This design was run with modified .lib files in place of the original ASAP7 PDK's. Gate delays, capacitances and power were changed (see the excerpt below), so these are not the results of the original ASAP7. The PDK's .lef, .gds and wire RC files are unchanged.

**src/rtl/touch_button_if.sv**
```systemverilog
// Bundle between the touch-panel front end, the button table configuration
// and the GUI side of the touch button decoder.
interface touch_button_if #(
  parameter int N_BTN   = 16,
  parameter int COORD_W = 16,
  parameter int PAGE_W  = 3,
  parameter int IDX_W   = $clog2(N_BTN)
);
  logic               touch_valid;
  logic [COORD_W-1:0] touch_x;
  logic [COORD_W-1:0] touch_y;
  logic               cfg_we;
  logic [IDX_W-1:0]   cfg_idx;
  logic               cfg_en;
  logic [COORD_W-1:0] cfg_x0;
  logic [COORD_W-1:0] cfg_x1;
  logic [COORD_W-1:0] cfg_y0;
  logic [COORD_W-1:0] cfg_y1;
  logic [PAGE_W-1:0]  cfg_page;
  logic               cfg_nav;
  logic [PAGE_W-1:0]  cfg_target;
  logic               page_we;
  logic [PAGE_W-1:0]  page_din;
  logic [PAGE_W-1:0]  page;
  logic [N_BTN-1:0]   btn_press;
  logic [N_BTN-1:0]   btn_release;
  logic [N_BTN-1:0]   btn_long;
  logic [N_BTN-1:0]   btn_toggle;
  logic [IDX_W-1:0]   active_idx;
  logic               busy;

  modport master (
    output touch_valid, touch_x, touch_y,
    output cfg_we, cfg_idx, cfg_en, cfg_x0, cfg_x1, cfg_y0, cfg_y1,
    output cfg_page, cfg_nav, cfg_target, page_we, page_din,
    input  page, btn_press, btn_release, btn_long, btn_toggle, active_idx, busy
  );

  modport slave (
    input  touch_valid, touch_x, touch_y,
    input  cfg_we, cfg_idx, cfg_en, cfg_x0, cfg_x1, cfg_y0, cfg_y1,
    input  cfg_page, cfg_nav, cfg_target, page_we, page_din,
    output page, btn_press, btn_release, btn_long, btn_toggle, active_idx, busy
  );
endinterface

```
**src/rtl/touch_button_ctrl.sv**
```systemverilog
// Touch-panel button decoder: rectangular hit table, debounce, press/release/
// long-press pulses, per-button toggles and page navigation on release.
module touch_button_ctrl #(
  parameter int N_BTN       = 16,
  parameter int COORD_W     = 16,
  parameter int PAGE_W      = 3,
  parameter int DEB_CYCLES  = 4,
  parameter int REL_CYCLES  = 4,
  parameter int HOLD_CYCLES = 1000,
  parameter int IDX_W       = $clog2(N_BTN)
) (
  input  logic           clk,
  input  logic           reset,
  touch_button_if.slave  bus
);
  // state | meaning
  // IDLE     | no candidate, waiting for a hit
  // DEBOUNCE | counting consecutive hits on cand
  // PRESSED  | press reported, tracking hold time and release
  typedef enum logic [1:0] {IDLE, DEBOUNCE, PRESSED} state_t;

  localparam int DW = $clog2(DEB_CYCLES + 1);
  localparam int RW = $clog2(REL_CYCLES + 1);
  localparam int HW = $clog2(HOLD_CYCLES + 1);
  localparam logic [DW-1:0] DEB_LAST = DW'(DEB_CYCLES - 1);
  localparam logic [RW-1:0] REL_LAST = RW'(REL_CYCLES - 1);
  localparam logic [HW-1:0] HOLD_MAX = HW'(HOLD_CYCLES);
  localparam logic [HW-1:0] LONG_AT  = HW'(HOLD_CYCLES - DEB_CYCLES);

  typedef struct packed {
    logic               en;
    logic [COORD_W-1:0] x0;
    logic [COORD_W-1:0] x1;
    logic [COORD_W-1:0] y0;
    logic [COORD_W-1:0] y1;
    logic [PAGE_W-1:0]  pg;
    logic               nav;
    logic [PAGE_W-1:0]  tgt;
  } slot_t;

  slot_t            tbl_q [N_BTN];
  slot_t            tbl_d [N_BTN];
  state_t           state_q, state_d;
  logic [IDX_W-1:0] cand_q, cand_d;
  logic [DW-1:0]    cnt_q, cnt_d;
  logic [RW-1:0]    off_q, off_d;
  logic [HW-1:0]    hold_q, hold_d;
  logic [PAGE_W-1:0] page_q, page_d;
  logic [N_BTN-1:0] press_q, press_d, rel_q, rel_d, long_q, long_d, tog_q, tog_d;

  logic [N_BTN-1:0] hit;
  logic             hit_any;
  logic [IDX_W-1:0] win;
  logic             abort_cfg;
  logic             on_cand;

  always_comb begin
    hit     = '0;
    hit_any = 1'b0;
    win     = '0;
    for (int i = 0; i < N_BTN; i++) begin
      hit[i] = bus.touch_valid && tbl_q[i].en &&
               (tbl_q[i].x0 <= bus.touch_x) && (bus.touch_x <= tbl_q[i].x1) &&
               (tbl_q[i].y0 <= bus.touch_y) && (bus.touch_y <= tbl_q[i].y1) &&
               ((tbl_q[i].pg == page_q) || (tbl_q[i].pg == '1));
    end
    // Descending scan so the lowest hitting index is the last one written.
    for (int i = N_BTN - 1; i >= 0; i--) begin
      if (hit[i]) begin
        hit_any = 1'b1;
        win     = IDX_W'(i);
      end
    end
  end

  always_comb begin
    tbl_d    = tbl_q;
    state_d  = state_q;
    cand_d   = cand_q;
    cnt_d    = cnt_q;
    off_d    = off_q;
    hold_d   = hold_q;
    page_d   = page_q;
    press_d  = '0;
    rel_d    = '0;
    long_d   = '0;
    tog_d    = tog_q;
    on_cand  = hit_any && (win == cand_q);
    abort_cfg = bus.cfg_we && (bus.cfg_idx == cand_q) && (state_q != IDLE);

    if (bus.cfg_we && (32'(bus.cfg_idx) < 32'(N_BTN))) begin
      tbl_d[bus.cfg_idx] = '{en: bus.cfg_en, x0: bus.cfg_x0, x1: bus.cfg_x1,
                             y0: bus.cfg_y0, y1: bus.cfg_y1, pg: bus.cfg_page,
                             nav: bus.cfg_nav, tgt: bus.cfg_target};
    end

    if (bus.page_we || abort_cfg) begin
      if (bus.page_we) page_d = bus.page_din;
      state_d = IDLE;
      cnt_d   = '0;
      off_d   = '0;
      hold_d  = '0;
    end else begin
      case (state_q)
        IDLE: begin
          if (hit_any) begin
            cand_d = win;
            cnt_d  = DW'(1);
            off_d  = '0;
            hold_d = '0;
            if (DEB_CYCLES == 1) begin
              press_d[win] = 1'b1;
              state_d      = PRESSED;
            end else begin
              state_d = DEBOUNCE;
            end
          end
        end
        DEBOUNCE: begin
          if (!on_cand) begin
            state_d = IDLE;
            cnt_d   = '0;
          end else if (cnt_q == DEB_LAST) begin
            press_d[cand_q] = 1'b1;
            state_d = PRESSED;
            cnt_d   = '0;
            off_d   = '0;
            hold_d  = '0;
          end else begin
            cnt_d = cnt_q + DW'(1);
          end
        end
        PRESSED: begin
          hold_d = (hold_q == HOLD_MAX) ? hold_q : hold_q + HW'(1);
          if (on_cand) begin
            off_d = '0;
          end else if (off_q == REL_LAST) begin
            off_d          = '0;
            rel_d[cand_q]  = 1'b1;
            tog_d[cand_q]  = ~tog_q[cand_q];
            state_d        = IDLE;
            if (tbl_q[cand_q].nav) page_d = tbl_q[cand_q].tgt;
          end else begin
            off_d = off_q + RW'(1);
          end
          // Long press and release of the same slot never share a cycle.
          if ((hold_d == LONG_AT) && (hold_q != LONG_AT) && !rel_d[cand_q])
            long_d[cand_q] = 1'b1;
        end
        default: state_d = IDLE;
      endcase
    end
  end

  always_ff @(posedge clk or posedge reset) begin
    if (reset) begin
      for (int i = 0; i < N_BTN; i++) tbl_q[i] <= '0;
      state_q <= IDLE;
      cand_q  <= '0;
      cnt_q   <= '0;
      off_q   <= '0;
      hold_q  <= '0;
      page_q  <= '0;
      press_q <= '0;
      rel_q   <= '0;
      long_q  <= '0;
      tog_q   <= '0;
    end else begin
      tbl_q   <= tbl_d;
      state_q <= state_d;
      cand_q  <= cand_d;
      cnt_q   <= cnt_d;
      off_q   <= off_d;
      hold_q  <= hold_d;
      page_q  <= page_d;
      press_q <= press_d;
      rel_q   <= rel_d;
      long_q  <= long_d;
      tog_q   <= tog_d;
    end
  end

  assign bus.page        = page_q;
  assign bus.btn_press   = press_q;
  assign bus.btn_release = rel_q;
  assign bus.btn_long    = long_q;
  assign bus.btn_toggle  = tog_q;
  assign bus.active_idx  = cand_q;
  assign bus.busy        = (state_q != IDLE);
endmodule

```
**src/flat_wrapper.sv**
```systemverilog
// flat-port wrapper written by rule: the top's interface ports become plain ports
module touch_button_ctrl_flat 
#(
  parameter int N_BTN       = 16,
  parameter int COORD_W     = 16,
  parameter int PAGE_W      = 3,
  parameter int DEB_CYCLES  = 4,
  parameter int REL_CYCLES  = 4,
  parameter int HOLD_CYCLES = 1000,
  parameter int IDX_W       = $clog2(N_BTN)
)
  (clk, reset, bus_touch_valid, bus_touch_x, bus_touch_y, bus_cfg_we, bus_cfg_idx, bus_cfg_en, bus_cfg_x0, bus_cfg_x1, bus_cfg_y0, bus_cfg_y1, bus_cfg_page, bus_cfg_nav, bus_cfg_target, bus_page_we, bus_page_din, bus_page, bus_btn_press, bus_btn_release, bus_btn_long, bus_btn_toggle, bus_active_idx, bus_busy);
  touch_button_if #(.N_BTN(N_BTN), .COORD_W(COORD_W), .PAGE_W(PAGE_W), .IDX_W(IDX_W)) bus_i ();
  input  logic clk;
  input  logic reset;
  input wire logic [$bits(bus_i.touch_valid)-1:0] bus_touch_valid;
  input wire logic [$bits(bus_i.touch_x)-1:0] bus_touch_x;
  input wire logic [$bits(bus_i.touch_y)-1:0] bus_touch_y;
  input wire logic [$bits(bus_i.cfg_we)-1:0] bus_cfg_we;
  input wire logic [$bits(bus_i.cfg_idx)-1:0] bus_cfg_idx;
  input wire logic [$bits(bus_i.cfg_en)-1:0] bus_cfg_en;
  input wire logic [$bits(bus_i.cfg_x0)-1:0] bus_cfg_x0;
  input wire logic [$bits(bus_i.cfg_x1)-1:0] bus_cfg_x1;
  input wire logic [$bits(bus_i.cfg_y0)-1:0] bus_cfg_y0;
  input wire logic [$bits(bus_i.cfg_y1)-1:0] bus_cfg_y1;
  input wire logic [$bits(bus_i.cfg_page)-1:0] bus_cfg_page;
  input wire logic [$bits(bus_i.cfg_nav)-1:0] bus_cfg_nav;
  input wire logic [$bits(bus_i.cfg_target)-1:0] bus_cfg_target;
  input wire logic [$bits(bus_i.page_we)-1:0] bus_page_we;
  input wire logic [$bits(bus_i.page_din)-1:0] bus_page_din;
  output wire logic [$bits(bus_i.page)-1:0] bus_page;
  output wire logic [$bits(bus_i.btn_press)-1:0] bus_btn_press;
  output wire logic [$bits(bus_i.btn_release)-1:0] bus_btn_release;
  output wire logic [$bits(bus_i.btn_long)-1:0] bus_btn_long;
  output wire logic [$bits(bus_i.btn_toggle)-1:0] bus_btn_toggle;
  output wire logic [$bits(bus_i.active_idx)-1:0] bus_active_idx;
  output wire logic [$bits(bus_i.busy)-1:0] bus_busy;
  assign bus_i.touch_valid = bus_touch_valid;
  assign bus_i.touch_x = bus_touch_x;
  assign bus_i.touch_y = bus_touch_y;
  assign bus_i.cfg_we = bus_cfg_we;
  assign bus_i.cfg_idx = bus_cfg_idx;
  assign bus_i.cfg_en = bus_cfg_en;
  assign bus_i.cfg_x0 = bus_cfg_x0;
  assign bus_i.cfg_x1 = bus_cfg_x1;
  assign bus_i.cfg_y0 = bus_cfg_y0;
  assign bus_i.cfg_y1 = bus_cfg_y1;
  assign bus_i.cfg_page = bus_cfg_page;
  assign bus_i.cfg_nav = bus_cfg_nav;
  assign bus_i.cfg_target = bus_cfg_target;
  assign bus_i.page_we = bus_page_we;
  assign bus_i.page_din = bus_page_din;
  assign bus_page = bus_i.page;
  assign bus_btn_press = bus_i.btn_press;
  assign bus_btn_release = bus_i.btn_release;
  assign bus_btn_long = bus_i.btn_long;
  assign bus_btn_toggle = bus_i.btn_toggle;
  assign bus_active_idx = bus_i.active_idx;
  assign bus_busy = bus_i.busy;
  touch_button_ctrl #(.N_BTN(N_BTN), .COORD_W(COORD_W), .PAGE_W(PAGE_W), .DEB_CYCLES(DEB_CYCLES), .REL_CYCLES(REL_CYCLES), .HOLD_CYCLES(HOLD_CYCLES), .IDX_W(IDX_W)) u_core (.clk(clk), .reset(reset), .bus(bus_i));
endmodule
```
**config.mk**
```make
export PLATFORM = asap7
export DESIGN_NAME = touch_button_ctrl_flat
export DESIGN_NICKNAME = d
export VERILOG_FILES = /design/src/rtl/touch_button_if.sv /design/src/rtl/touch_button_ctrl.sv /design/src/flat_wrapper.sv
export SDC_FILE = /design/constraint.sdc
export NUM_CORES = 2
export LEC_CHECK = 0
export ABC_AREA = 1
export BUFFER_PORTS_ARGS = -buffer_cell BUFx4_ASAP7_75t_R
export CAP_MARGIN = 20
export CORE_UTILIZATION = 60
export CORNER = TC
export DETAILED_ROUTE_END_ITERATION = 8
export PLACE_DENSITY_LB_ADDON = 0.08
export SLEW_MARGIN = 20
export SYNTH_ARGS = -nofsm -noshare
export SYNTH_HDL_FRONTEND = slang
export SYNTH_SLANG_ARGS = --single-unit
export TC_NLDM_LIB_FILES = /design/modified/asap7sc7p5t_AO_RVT_TT_nldm_211120.lib /design/modified/asap7sc7p5t_INVBUF_RVT_TT_nldm_220122.lib /design/modified/asap7sc7p5t_OA_RVT_TT_nldm_211120.lib /design/modified/asap7sc7p5t_SIMPLE_RVT_TT_nldm_211120.lib /design/modified/asap7sc7p5t_SEQ_RVT_TT_nldm_220123.lib
export TNS_END_PERCENT = 5
```
**constraint.sdc**
```tcl
# times in ps, capacitances in fF
create_clock -name clk -period 10420 [get_ports clk]
set_input_delay 1563 -clock clk [delete_from_list [all_inputs] [get_ports clk]]
set_output_delay 1563 -clock clk [all_outputs]
set_load 0.5 [all_outputs]
```
**asap7_excerpts/config.mk**
```make
# Some lines of asap7/config.mk
# The design's config.mk overrides what is set with ?=.
export DONT_USE_CELLS          = *x1p*_ASAP7* *xp*_ASAP7*
export DONT_USE_CELLS          += SDF* ICG*
export IO_PLACER_H             ?= M4
export IO_PLACER_V             ?= M5
export MIN_ROUTING_LAYER       ?= M2
export MIN_CLK_ROUTING_LAYER   ?= M4
export MAX_ROUTING_LAYER       ?= M7
```
**asap7_excerpts/tech.lef**
```lef
# Some lines of asap7/lef/asap7_tech_1x_201209.lef
LAYER M2
  TYPE ROUTING ;
  DIRECTION HORIZONTAL ;
  WIDTH 0.018 ;
  PITCH 0.045 0.036 ;
END M2
LAYER M3
  TYPE ROUTING ;
  DIRECTION VERTICAL ;
  PITCH 0.036 ;
  WIDTH 0.018 ;
END M3
LAYER M4
  TYPE ROUTING ;
  DIRECTION HORIZONTAL ;
  PITCH 0.048 ;
  WIDTH 0.024 ;
END M4
LAYER M5
  TYPE ROUTING ;
  DIRECTION VERTICAL ;
  PITCH 0.048 ;
  WIDTH 0.024 ;
END M5
LAYER M6
  TYPE ROUTING ;
  DIRECTION HORIZONTAL ;
  PITCH 0.064 ;
  WIDTH 0.032 ;
END M6
LAYER M7
  TYPE ROUTING ;
  DIRECTION VERTICAL ;
  PITCH 0.064 ;
  WIDTH 0.032 ;
  TYPE ROUTING ;
  DIRECTION VERTICAL ;
END M7
# Some lines of asap7/lef/asap7sc7p5t_28_R_1x_220121a.lef
SITE asap7sc7p5t
  CLASS CORE ;
  SIZE 0.054 BY 0.270 ;
END asap7sc7p5t
```
**asap7_excerpts/setRC.tcl**
```tcl
# Some lines of asap7/setRC.tcl
# Resistance in kohm and capacitance in fF, per um of wire. Final timing uses extracted values instead.
set_layer_rc -layer M2 -resistance 4.62311E-02 -capacitance 1.84542E-01
set_layer_rc -layer M3 -resistance 3.63251E-02 -capacitance 1.53955E-01
set_layer_rc -layer M4 -resistance 2.03083E-02 -capacitance 1.89434E-01
set_layer_rc -layer M5 -resistance 1.93005E-02 -capacitance 1.71593E-01
set_layer_rc -layer M6 -resistance 1.18619E-02 -capacitance 1.76146E-01
set_layer_rc -layer M7 -resistance 1.25311E-02 -capacitance 1.47030E-01
set_wire_rc -signal -resistance 3.23151E-02 -capacitance 1.73323E-01
set_wire_rc -clock -resistance 5.13971E-02 -capacitance 1.44549E-01
```
**asap7_excerpts/modified/cells.lib**
```liberty
/* modified .lib (not the original values) */
/* Excerpt of the modified library that the flow read. It holds, for a selection of cell families,
   the type with the most instances after synthesis. Some cells of the worst setup path after layout
   are included. Some of that path's arcs have their delay table, with only the index points near
   the path's slews and loads. Where several tables fit an arc's edges, the slowest sets its delay;
   tables that set no delay on this path are left out. Further tables are examples, with their first
   few index points only. All files have the units and conditions of the first. Other cells,
   attributes and tables are omitted. */
/* /design/modified/asap7sc7p5t_AO_RVT_TT_nldm_211120.lib (modified) */
library (asap7sc7p5t_AO_RVT_TT_nldm_211120) {
  delay_model : table_lookup;
  capacitive_load_unit (1,ff);
  leakage_power_unit : "1pW";
  time_unit : "1ps";
  voltage_unit : "1V";
  nom_voltage : 0.7;
  lu_table_template (delay_template_7x7_x1) {
    variable_1 : input_net_transition;
    variable_2 : total_output_net_capacitance;
  }
  power_lut_template (power_template_7x7_x1) {
    variable_1 : input_transition_time;
    variable_2 : total_output_net_capacitance;
  }
  cell (AO21x1_ASAP7_75t_R) {
    area : 0.08748;
    leakage_power () {
      value : 104.346;
    }
    pin (Y) {
      direction : output;
      function : "(A1 * A2) + (B)";
      internal_power () {
        related_pin : "B";
        when : "(!A1 * !A2)";
        rise_power (power_template_7x7_x1) {
          index_1 ("5, 10");
          index_2 ("0.72, 1.44");
          values ( \
            "0.0737826, 0.076742", \
            "0.0707458, 0.073538" \
          );
        }
      }
    }
    pin (A1) {
      direction : input;
      capacitance : 0.43926;
    }
    pin (A2) {
      direction : input;
      capacitance : 0.450316;
    }
    pin (B) {
      direction : input;
      capacitance : 0.450882;
    }
  }
  cell (AOI21x1_ASAP7_75t_R) {
    area : 0.11664;
    pin (Y) {
      direction : output;
      function : "(!A1 * !B) + (!A2 * !B)";
      timing () {
        related_pin : "A2";
        timing_sense : negative_unate;
        timing_type : combinational;
        cell_fall (delay_template_7x7_x1) {
          index_1 ("20, 40, 80");
          index_2 ("0.36, 0.72, 1.44");
          values ( \
            "15.2998, 17.3245, 21.111", \
            "19.3729, 21.9317, 26.5115", \
            "24.7147, 28.0768, 34.1127" \
          );
        }
      }
    }
    pin (A1) {
      direction : input;
      capacitance : 0.878891;
    }
    pin (A2) {
      direction : input;
      capacitance : 0.760998;
    }
    pin (B) {
      direction : input;
      capacitance : 0.896152;
    }
  }
}
/* /design/modified/asap7sc7p5t_INVBUF_RVT_TT_nldm_220122.lib (modified) */
library (asap7sc7p5t_INVBUF_RVT_TT_nldm_211120) {
  lu_table_template (delay_template_7x7_x1) {
    variable_1 : input_net_transition;
    variable_2 : total_output_net_capacitance;
  }
  cell (BUFx2_ASAP7_75t_R) {
    area : 0.0729;
    leakage_power () {
      value : 94.1339;
    }
    pin (Y) {
      direction : output;
      function : "A";
    }
    pin (A) {
      direction : input;
      capacitance : 0.523593;
    }
  }
  cell (BUFx6f_ASAP7_75t_R) {
    area : 0.1458;
    pin (Y) {
      direction : output;
      function : "A";
      timing () {
        related_pin : "A";
        timing_sense : positive_unate;
        timing_type : combinational;
        cell_fall (delay_template_7x7_x1) {
          index_1 ("80, 160");
          index_2 ("23.04, 46.08, 92.16");
          values ( \
            "102.149, 128.927, 181.561", \
            "127.601, 154.534, 207.202" \
          );
        }
      }
    }
    pin (A) {
      direction : input;
      capacitance : 1.17881;
    }
  }
  cell (INVx1_ASAP7_75t_R) {
    area : 0.04374;
    leakage_power () {
      value : 29.1605;
    }
    pin (Y) {
      direction : output;
      function : "!A";
    }
    pin (A) {
      direction : input;
      capacitance : 0.607529;
    }
  }
  cell (INVx2_ASAP7_75t_R) {
    area : 0.05832;
    pin (Y) {
      direction : output;
      function : "!A";
      timing () {
        related_pin : "A";
        timing_sense : negative_unate;
        timing_type : combinational;
        cell_rise (delay_template_7x7_x1) {
          index_1 ("40, 80, 160, 320");
          index_2 ("1.44, 2.88, 5.76");
          values ( \
            "22.7494, 30.7278, 42.5511", \
            "30.6381, 41.6812, 58.2935", \
            "41.3509, 56.5877, 79.9624", \
            "56.256, 77.306, 109.044" \
          );
        }
      }
    }
    pin (A) {
      direction : input;
      capacitance : 1.16895;
    }
  }
}
/* /design/modified/asap7sc7p5t_OA_RVT_TT_nldm_211120.lib (modified) */
library (asap7sc7p5t_OA_RVT_TT_nldm_211120) {
  lu_table_template (delay_template_7x7_x1) {
    variable_1 : input_net_transition;
    variable_2 : total_output_net_capacitance;
  }
  cell (OA21x2_ASAP7_75t_R) {
    area : 0.10206;
    leakage_power () {
      value : 112.028;
    }
    pin (Y) {
      direction : output;
      function : "(A1 * B) + (A2 * B)";
    }
    pin (A1) {
      direction : input;
      capacitance : 0.587965;
    }
    pin (A2) {
      direction : input;
      capacitance : 0.619984;
    }
    pin (B) {
      direction : input;
      capacitance : 0.607013;
    }
  }
  cell (OAI21x1_ASAP7_75t_R) {
    area : 0.11664;
    pin (Y) {
      direction : output;
      function : "(!A1 * !A2) + (!B)";
      timing () {
        related_pin : "B";
        timing_sense : negative_unate;
        timing_type : combinational;
        when : "(!A1 * A2)";
        cell_fall (delay_template_7x7_x1) {
          index_1 ("20, 40, 80, 160");
          index_2 ("0.72, 1.44, 2.88, 5.76, 11.52");
          values ( \
            "13.784, 16.657, 21.504, 30.5978, 48.934", \
            "17.7361, 21.5823, 27.8194, 38.1668, 56.3635", \
            "22.9253, 28.1276, 36.6105, 50.1544, 71.1599", \
            "29.7169, 36.6015, 47.854, 66.1325, 94.576" \
          );
        }
      }
    }
    pin (A1) {
      direction : input;
      capacitance : 1.17914;
    }
    pin (A2) {
      direction : input;
      capacitance : 1.00965;
    }
    pin (B) {
      direction : input;
      capacitance : 1.32573;
    }
  }
}
/* /design/modified/asap7sc7p5t_SIMPLE_RVT_TT_nldm_211120.lib (modified) */
library (asap7sc7p5t_SIMPLE_RVT_TT_nldm_211120) {
  lu_table_template (delay_template_7x7_x1) {
    variable_1 : input_net_transition;
    variable_2 : total_output_net_capacitance;
  }
  power_lut_template (power_template_7x7_x1) {
    variable_1 : input_transition_time;
    variable_2 : total_output_net_capacitance;
  }
  cell (AND2x2_ASAP7_75t_R) {
    area : 0.08748;
    leakage_power () {
      value : 77.8887;
    }
    pin (Y) {
      direction : output;
      function : "(A * B)";
      timing () {
        related_pin : "A";
        timing_sense : positive_unate;
        timing_type : combinational;
        cell_fall (delay_template_7x7_x1) {
          index_1 ("20, 40, 80");
          index_2 ("1.44, 2.88");
          values ( \
            "37.1126, 41.656", \
            "46.8079, 51.4821", \
            "61.334, 66.3531" \
          );
        }
      }
    }
    pin (A) {
      direction : input;
      capacitance : 0.439827;
    }
    pin (B) {
      direction : input;
      capacitance : 0.478953;
    }
  }
  cell (MAJx2_ASAP7_75t_R) {
    area : 0.13122;
    leakage_power () {
      value : 102.253;
    }
    pin (Y) {
      direction : output;
      function : "(A * B) + (A * C) + (B * C)";
      timing () {
        related_pin : "A";
        timing_sense : positive_unate;
        timing_type : combinational;
        cell_rise (delay_template_7x7_x1) {
          index_1 ("5, 10, 20");
          index_2 ("1.44, 2.88");
          values ( \
            "25.9497, 30.5544", \
            "27.7162, 32.3117", \
            "31.5896, 36.1672" \
          );
        }
      }
    }
    pin (A) {
      direction : input;
      capacitance : 0.490047;
    }
    pin (B) {
      direction : input;
      capacitance : 0.924722;
    }
    pin (C) {
      direction : input;
      capacitance : 0.786388;
    }
  }
  cell (NAND2x1_ASAP7_75t_R) {
    area : 0.08748;
    leakage_power () {
      value : 47.4425;
    }
    pin (Y) {
      direction : output;
      function : "(!A) + (!B)";
      timing () {
        related_pin : "A";
        timing_sense : negative_unate;
        timing_type : combinational;
        cell_rise (delay_template_7x7_x1) {
          index_1 ("40, 80");
          index_2 ("1.44, 2.88");
          values ( \
            "38.7401, 49.1822", \
            "53.3167, 67.2467" \
          );
        }
      }
      internal_power () {
        related_pin : "B";
        rise_power (power_template_7x7_x1) {
          index_1 ("5, 10, 20");
          index_2 ("0.72, 1.44");
          values ( \
            "0.127971, 0.133061", \
            "0.122936, 0.126925", \
            "0.117956, 0.120991" \
          );
        }
      }
    }
    pin (A) {
      direction : input;
      capacitance : 0.851557;
    }
    pin (B) {
      direction : input;
      capacitance : 0.851685;
    }
  }
  cell (NOR2x1_ASAP7_75t_R) {
    area : 0.08748;
    leakage_power () {
      value : 67.2915;
    }
    pin (Y) {
      direction : output;
      function : "(!A * !B)";
    }
    pin (A) {
      direction : input;
      capacitance : 1.12152;
    }
    pin (B) {
      direction : input;
      capacitance : 1.13924;
    }
  }
  cell (NOR3x1_ASAP7_75t_R) {
    area : 0.16038;
    pin (Y) {
      direction : output;
      function : "(!A * !B * !C)";
      timing () {
        related_pin : "A";
        timing_sense : negative_unate;
        timing_type : combinational;
        cell_fall (delay_template_7x7_x1) {
          index_1 ("40, 80, 160");
          index_2 ("1.44, 2.88, 5.76");
          values ( \
            "33.8786, 44.2954, 60.4745", \
            "45.0633, 58.9696, 80.6604", \
            "60.7517, 79.7473, 109.544" \
          );
        }
      }
    }
    pin (A) {
      direction : input;
      capacitance : 1.47374;
    }
    pin (B) {
      direction : input;
      capacitance : 1.4316;
    }
    pin (C) {
      direction : input;
      capacitance : 1.38342;
    }
  }
  cell (OR3x1_ASAP7_75t_R) {
    area : 0.08748;
    leakage_power () {
      value : 53.3447;
    }
    pin (Y) {
      direction : output;
      function : "(A) + (B) + (C)";
      timing () {
        related_pin : "A";
        timing_sense : positive_unate;
        timing_type : combinational;
        cell_rise (delay_template_7x7_x1) {
          index_1 ("5, 10");
          index_2 ("0.72, 1.44");
          values ( \
            "21.0214, 25.8567", \
            "23.669, 28.4951" \
          );
        }
      }
    }
    pin (A) {
      direction : input;
      capacitance : 0.680235;
    }
    pin (B) {
      direction : input;
      capacitance : 0.636021;
    }
    pin (C) {
      direction : input;
      capacitance : 0.63635;
    }
  }
  cell (TIEHIx1_ASAP7_75t_R) {
    area : 0.04374;
    leakage_power () {
      value : 0.42088;
    }
    pin (H) {
      direction : output;
      function : "1";
    }
  }
  cell (XOR2x2_ASAP7_75t_R) {
    area : 0.16038;
    leakage_power () {
      value : 107.683;
    }
    pin (Y) {
      direction : output;
      function : "(A * !B) + (!A * B)";
      timing () {
        related_pin : "A";
        timing_sense : positive_unate;
        timing_type : combinational;
        when : "!B";
        cell_rise (delay_template_7x7_x1) {
          index_1 ("5, 10, 20");
          index_2 ("1.44, 2.88");
          values ( \
            "26.205, 30.6492", \
            "27.5773, 32.0185", \
            "30.1218, 34.5423" \
          );
        }
      }
    }
    pin (A) {
      direction : input;
      capacitance : 1.08659;
    }
    pin (B) {
      direction : input;
      capacitance : 1.147;
    }
  }
}
/* /design/modified/asap7sc7p5t_SEQ_RVT_TT_nldm_220123.lib (modified) */
library (asap7sc7p5t_SEQ_RVT_TT_nldm_220123) {
  lu_table_template (delay_template_7x7) {
    variable_1 : input_net_transition;
    variable_2 : total_output_net_capacitance;
  }
  power_lut_template (passive_power_template_7x1) {
    variable_1 : input_transition_time;
  }
  cell (DFFASRHQNx1_ASAP7_75t_R) {
    area : 0.37908;
    leakage_power () {
      value : 187.561;
    }
    pin (QN) {
      direction : output;
      function : "IQN";
      timing () {
        related_pin : "CLK";
        timing_sense : non_unate;
        timing_type : rising_edge;
        cell_rise (delay_template_7x7) {
          index_1 ("5, 10");
          index_2 ("0.72, 1.44, 2.88");
          values ( \
            "70.2618, 77.3675, 89.0522", \
            "72.6247, 79.728, 91.4206" \
          );
        }
      }
    }
    pin (CLK) {
      direction : input;
      capacitance : 0.398093;
      internal_power () {
        when : "(!D * !RESETN * !SETN * !QN)";
        rise_power (passive_power_template_7x1) {
          index_1 ("5, 10");
          values ( \
            "0.20026, 0.198081" \
          );
        }
      }
    }
    pin (D) {
      direction : input;
      capacitance : 0.483044;
    }
    pin (RESETN) {
      direction : input;
      capacitance : 0.636219;
    }
    pin (SETN) {
      direction : input;
      capacitance : 0.928327;
    }
    ff (IQN,IQNN) {
      clear : "!SETN";
      clocked_on : "CLK";
      next_state : "!D";
      preset : "!RESETN";
    }
  }
}
```
The following results are with the modified .lib, not the original.
# The excerpt's cells in the synthesized netlist
# cell count area_um2
set synth_cell_usage {}
lappend synth_cell_usage {NAND2x1 1278 111.799}
lappend synth_cell_usage {DFFASRHQNx1 1241 470.438}
lappend synth_cell_usage {INVx1 960 41.990}
lappend synth_cell_usage {AO21x1 809 70.771}
lappend synth_cell_usage {AND2x2 686 60.011}
lappend synth_cell_usage {OA21x2 634 64.706}
lappend synth_cell_usage {NOR2x1 444 38.841}
lappend synth_cell_usage {BUFx2 394 28.723}
lappend synth_cell_usage {OAI21x1 385 44.906}
lappend synth_cell_usage {XOR2x2 383 61.426}
lappend synth_cell_usage {AOI21x1 252 29.393}
lappend synth_cell_usage {MAJx2 209 27.425}
lappend synth_cell_usage {BUFx6f 55 8.019}
lappend synth_cell_usage {OR3x1 45 3.937}
lappend synth_cell_usage {INVx2 44 2.566}
lappend synth_cell_usage {NOR3x1 9 1.443}
lappend synth_cell_usage {TIEHIx1 1 0.044}
lappend synth_cell_usage {{other types (31)} 1156 150.407}
lappend synth_cell_usage {total 8985 1216.847}

# Cell delays on the worst setup path of the routed design
# Loads are pin plus wire capacitance. Wire resistance can move a delay away from a plain table lookup.
dict set report layout_launch {
  path_type {input port to flip-flop}
  input_arrival_ps 1563.0
}
# cell arc edge_in_out wire_delay_in_ps input_slew_ps fanout load_fF cell_delay_ps
set layout_path_arcs {}
lappend layout_path_arcs {BUFx4 {A to Y} {fall to fall} 0.0 0.1 30 34.74 102.7}
lappend layout_path_arcs {BUFx6f {A to Y} {fall to fall} 15.8 159.8 29 31.63 130.4}
lappend layout_path_arcs {INVx2 {A to Y} {fall to rise} 3.8 103.3 7 5.70 63.8}
lappend layout_path_arcs {BUFx3 {A to Y} {rise to rise} 1.0 76.2 24 30.01 137.8}
lappend layout_path_arcs {NAND2x1 {B to Y} {rise to fall} 24.5 220.5 2 2.04 52.1}
lappend layout_path_arcs {AND2x2 {A to Y} {fall to fall} 0.1 76.9 1 1.18 59.3}
lappend layout_path_arcs {OAI21x1 {A2 to Y} {fall to rise} 0.1 16.7 1 0.92 15.7}
lappend layout_path_arcs {AOI21x1 {A2 to Y} {rise to fall} 0.1 24.3 1 1.18 20.8}
lappend layout_path_arcs {OAI21x1 {A2 to Y} {fall to rise} 0.1 33.2 1 1.05 20.1}
lappend layout_path_arcs {NAND2x1 {B to Y} {rise to fall} 0.1 34.7 1 3.15 34.4}
lappend layout_path_arcs {NAND2x1 {A to Y} {fall to rise} 0.7 43.6 1 2.24 45.9}
lappend layout_path_arcs {NOR3x1 {A to Y} {rise to fall} 0.4 50.6 2 2.83 47.6}
lappend layout_path_arcs {{(+3 left out)} - - - - - - -}
lappend layout_path_arcs {OAI21x1 {B to Y} {rise to fall} 0.2 28.7 1 0.85 16.1}
lappend layout_path_arcs {AOI21x1 {A2 to Y} {fall to rise} 0.1 16.9 1 1.10 23.5}
lappend layout_path_arcs {OAI21x1 {A2 to Y} {rise to fall} 0.1 37.7 2 2.23 21.3}
lappend layout_path_arcs {NAND2x1 {B to Y} {fall to rise} 0.2 27.4 2 2.27 34.5}
lappend layout_path_arcs {NAND2x1 {B to Y} {rise to fall} 0.2 49.1 1 0.84 21.9}
lappend layout_path_arcs {AOI21x1 {A2 to Y} {fall to rise} 0.1 32.5 1 3.36 43.6}
lappend layout_path_arcs {OAI21x1 {B to Y} {rise to fall} 1.3 61.3 5 7.31 49.1}
lappend layout_path_arcs {OAI21x1 {A2 to Y} {fall to rise} 1.5 67.3 4 6.19 52.5}
lappend layout_path_arcs {BUFx6f {A to Y} {rise to rise} 1.4 87.4 8 10.86 79.8}
lappend layout_path_arcs {BUFx6f {A to Y} {rise to rise} 2.7 48.5 8 10.39 65.7}
lappend layout_path_arcs {NAND3x1 {A to Y} {rise to fall} 2.8 45.5 1 1.31 25.5}
lappend layout_path_arcs {INVx2 {A to Y} {fall to rise} 0.1 42.4 1 0.71 19.1}
dict set report layout_capture {
  t_arrival_ps 2883.3
  required_ps 10605.3
  slack_ps 7721.9
}

The following results are with the modified .lib, not the original.
==> results.txt <==
The initial core utilization is between 60% and 70%. The number of antenna cells inserted came out at 0. The TritonCTS clock tree is built. After synthesis, flip-flops and latches occupy roughly two fifths of the total area.

The M3 wirelength from detailed routing came out at roughly 17 mm. The detailed-route vias per instance is slightly above 8. In this run the deepest clock path goes through 3 buffers.

The total setup buffers inserted after CTS is 0. The number of vias in the routed layout came out at just under 90000. The sort of element at the start of the critical path is a primary input. The register bit total from synthesis is between 1000 and 1500. Ranked by instance count, the synthesized netlist is headed by 1278 x NAND2x1_ASAP7_75t_R, 1241 x DFFASRHQNx1_ASAP7_75t_R, 960 x INVx1_ASAP7_75t_R, 809 x AO21x1_ASAP7_75t_R, 686 x AND2x2_ASAP7_75t_R. The first global-routing pass estimated between 40 and 50 mm of wire. The fraction of synthesized cell area taken by the top area cell type came out at just under 40%. The upper clock frequency limit came out at roughly 370 MHz. The data arrival at the endpoint of the critical path came out at between 2000 and 3000 ps. During I/O placement, the number of pins put on the boundary was between 150 and 200. The M4 layer wire length in the routed design is roughly 4.2 mm. The remaining number of nets flagged by the antenna check after routing is 0. Fill cells in the final layout number about 11000. The row count came out at about 170.

The overall die height came out at around 47 µm. The M2 layer wirelength in the final routing came out at approximately 10 mm. For this design, the CTS-stage hold fixing added 0 buffers. The clock period minus final worst setup slack is approximately 2700 ps.

The initial DRC count came out at between 1500 and 2000. The synthesis warning total is 1. The non-filler instance count after layout is ~11000.

The half-perimeter wire length after detailed placement is between 20 and 25 mm. The max-slew violation count is 0. The async set-reset flop share out of synthesis is 100%.

After the last flow step, the layout net total stands at between 10000 and 15000. The number of global-route vias before repair came out at roughly 75000. Of the cells placed in the final design, the portion with a size suffix greater than 1 is between 20% and 30%. Wires add up to about 32 mm. The synthesized instance count is 8985.

The start-to-end type of the worst setup path is primary input to register. After layout, the worst path uses 25.9% of the clock period. The insertion delay of the later-clocked pin in the worst-skew pair came out at 228 ps. Global routing used between 15 and 20% of the available tracks. The final weighted congestion in routability-driven placement is between 0.6 and 0.7.

The number of port buffers is between 150 and 200. The count of unresolved DRC violations after routing is 0. The die footprint came out at ~2200 µm². Entering global routing, the biggest net connects a little under 80 pins. After detailed routing, the average wire length per cell comes to 3.04 µm. The number of different library cells in the post-synthesis netlist is 48.

In the post-synthesis netlist, the biggest area contributors are DFFASRHQNx1_ASAP7_75t_R 39%, NAND2x1_ASAP7_75t_R 9.2%, AO21x1_ASAP7_75t_R 5.8%, OA21x2_ASAP7_75t_R 5.3%, XOR2x2_ASAP7_75t_R 5.0%. The core region is 2020 µm². Gates resized during post-CTS repair numbered 0. The cell leakage power came out at roughly 590 nW. The CTS root buffer is BUFx16f_ASAP7_75t_R.

Setup repair after global routing left no endpoint under its margin. In this run the tightest slew margin relative to its limit is a little over a fifth. The clock transition at the register clock pins on the worst setup and hold paths after CTS is 32 ps.

The type of element capturing the critical path is a register. For the pin with the worst max-slew slack, the measured transition is 252 ps. The tightest min-delay check is of the register to register type. The synthesized area per cell came out at 0.135 µm². The run finished with clean final reports. The netlist area before placement came out at about 1200 µm². VDD sags by at most 0.000134 V. The largest clock skew in the final design is between 15 and 20 ps. Power spread over the standard cell area amounts to just under 300 nW/µm². At the worst endpoint, the required time is approximately 11000 ps.

The peak fanout along the critical path is 30. The tree built by TritonCTS fans out to 1241 sinks. The number of H-tree levels is 3. Summed over all instances, the cell type with the most area after synthesis is DFFASRHQNx1_ASAP7_75t_R.

The area overhead of the layout relative to synthesis came out at 7.68%. Setup total negative slack on the finished layout was measured at 0 ps. The count of max-cap constraint violations is 0. The most instantiated flip-flop cell in the synthesis netlist is DFFASRHQNx1_ASAP7_75t_R. The placed cell count came out at 10377. The final setup violation count came out at 0. The number of buffers created by CTS is just over 70. The hold violation total from the final report came out at 0. The detailed-routing iteration count for the pre-antenna-repair pass is 6.

The horizontal die dimension is 47.0 µm. NAND2x1_ASAP7_75t_R is the most common cell in the netlist. Global routing finished with a remaining overflow of 0.
-- placed cells by master (no fill, tap or decap), types with 13 or more instances in the layout --
cell type                Yosys  layout
AO221x1_ASAP7_75t_R         17      17
NAND2x2_ASAP7_75t_R         38      38
AO22x1_ASAP7_75t_R          54      54
INVx1_ASAP7_75t_R          960     944
XOR2x2_ASAP7_75t_R         383     383
INVx4_ASAP7_75t_R            1      16
XNOR2x2_ASAP7_75t_R        115     115
TIEHIx1_ASAP7_75t_R          1    1241
NOR2x1_ASAP7_75t_R         444     444
MAJx2_ASAP7_75t_R          209     209
INVx3_ASAP7_75t_R            3      13
BUFx6f_ASAP7_75t_R          55      54
AOI22x1_ASAP7_75t_R        129     129
AND2x2_ASAP7_75t_R         686     686
NAND2x1_ASAP7_75t_R       1278    1278
AND4x1_ASAP7_75t_R          70      70
BUFx3_ASAP7_75t_R           82      70
OA22x2_ASAP7_75t_R         128     128
BUFx4_ASAP7_75t_R            0     183
INVx2_ASAP7_75t_R           44      45
BUFx24_ASAP7_75t_R           0      68
OR2x2_ASAP7_75t_R           30      30
AND3x1_ASAP7_75t_R         186     186
DFFASRHQNx1_ASAP7_75t_R   1241    1241
NAND3x1_ASAP7_75t_R        103     103
AO21x1_ASAP7_75t_R         809     809
BUFx10_ASAP7_75t_R           0      19
OA21x2_ASAP7_75t_R         634     634
OAI22x1_ASAP7_75t_R         41      41
AOI21x1_ASAP7_75t_R        252     252
OAI21x1_ASAP7_75t_R        385     385
BUFx2_ASAP7_75t_R          394      14
BUFx16f_ASAP7_75t_R          0      24
OR3x1_ASAP7_75t_R           45      45
OA211x2_ASAP7_75t_R         54      54
-- state kept, by name (all words and copies together), names as in the netlist --
| register | cells |
|---|---|
| u_core.tbl_q | 1152 |
| u_core.bus.btn_long | 16 |
| u_core.bus.btn_press | 16 |
| u_core.bus.btn_release | 16 |
| u_core.bus.btn_toggle | 16 |
| u_core.hold_q | 10 |
| u_core.bus.active_idx | 4 |
| u_core.bus.page | 3 |
| u_core.cnt_q | 3 |
| u_core.off_q | 3 |
| u_core.state_q | 2 |
-- report_power, final --
| part | total (mW) | leakage (nW) | switching, mW | internal [mW] |
|---|---|---|---|---|
| registers | 0.147 | 142 | 0.0293 | 0.117 |
| clock network | 0.0887 | 43.4 | 0.0490 | 0.0397 |
| logic | 0.144 | 403 | 0.0885 | 0.0555 |
| total | 0.380 | 589 | 0.167 | 0.213 |
-- final timing paths --
path,from,to,cells past startpoint,slack (ps)
worst max-delay path,bus_touch_x[1],u_core.bus.btn_long[11],27,7722
worst min-delay path,u_core.hold_q[8],u_core.hold_q[8],1,84
worst max register to register,u_core.tbl_q[351],u_core.bus.btn_long[11],25,9323
worst min register to register,u_core.hold_q[8],u_core.hold_q[8],1,84
max in group asynchronous,reset,u_core.tbl_q[921],7,8132
min in group asynchronous,reset,u_core.tbl_q[336],2,1397
-- area by class of cell --
type	instances	area [µm²]	share of cell area, %
clock buffers	116	38.6	2.94
clock inverters	15	1.59	0.121
inverters	1011	45.9	3.50
multi-input cells	6151	648	49.4
flip-flops and latches	1241	470	35.9
well taps	416	12.1	0.926
tie cells	1241	54.3	4.14
repair buffers	334	39.7	3.03
-- metrics by stage --
step           power (mW)  hold slack, ps  util [%]  setup WS (ps)  area [µm²]
2_1_floorplan       0.275            79.1         -           4316        1270
3_3_place_gp        0.289            82.0      62.7           7579        1260
3_5_place_dp        0.291            84.0      62.8           7534        1270
4_1_cts             0.378            82.9      64.7           7786        1310
5_1_grt             0.394            85.2      65.0           7714        1310
6_report            0.380            84.2      65.0           7722        1310
-- worst max-delay path, cell delays in order --
cell	delay, ps
BUFx4_ASAP7_75t_R	103
BUFx6f_ASAP7_75t_R	130
INVx2_ASAP7_75t_R	64
BUFx3_ASAP7_75t_R	138
NAND2x1_ASAP7_75t_R	52
AND2x2_ASAP7_75t_R	59
OAI21x1_ASAP7_75t_R	16
AOI21x1_ASAP7_75t_R	21
OAI21x1_ASAP7_75t_R	20
NAND2x1_ASAP7_75t_R	34
NAND2x1_ASAP7_75t_R	46
NOR3x1_ASAP7_75t_R	48
INVx2_ASAP7_75t_R	29
OAI21x1_ASAP7_75t_R	25
INVx2_ASAP7_75t_R	25
OAI21x1_ASAP7_75t_R	16
AOI21x1_ASAP7_75t_R	24
OAI21x1_ASAP7_75t_R	21
NAND2x1_ASAP7_75t_R	35
NAND2x1_ASAP7_75t_R	22
AOI21x1_ASAP7_75t_R	44
OAI21x1_ASAP7_75t_R	49
OAI21x1_ASAP7_75t_R	53
BUFx6f_ASAP7_75t_R	80
BUFx6f_ASAP7_75t_R	66
NAND3x1_ASAP7_75t_R	26
INVx2_ASAP7_75t_R	19
-- routing by layer --
layer  up-vias  share of wire, %  GRT usage, %
M1       30041                 -             -
M2       49557                32          39.3
M3        6714                52          36.8
M4         481                13          3.31
M5           9               3.0          3.28
M6           4            0.0063             0
M7           -              0.12         0.172
-- cells by family after synthesis --
logic type / after synthesis / share of synthesized area, %
XOR/XNOR: 499 / 6.58
other: 1 / 0.00359
adder cells (fa/ha/maj): 209 / 2.25
buffers and inverters: 1592 / 8.10
flip-flops: 1241 / 38.7
AND/OR/NAND/NOR: 2917 / 22.0
AO/OA/AOI/OAI: 2526 / 22.4
No activity file was read; power rests on OpenSTA's default activity.
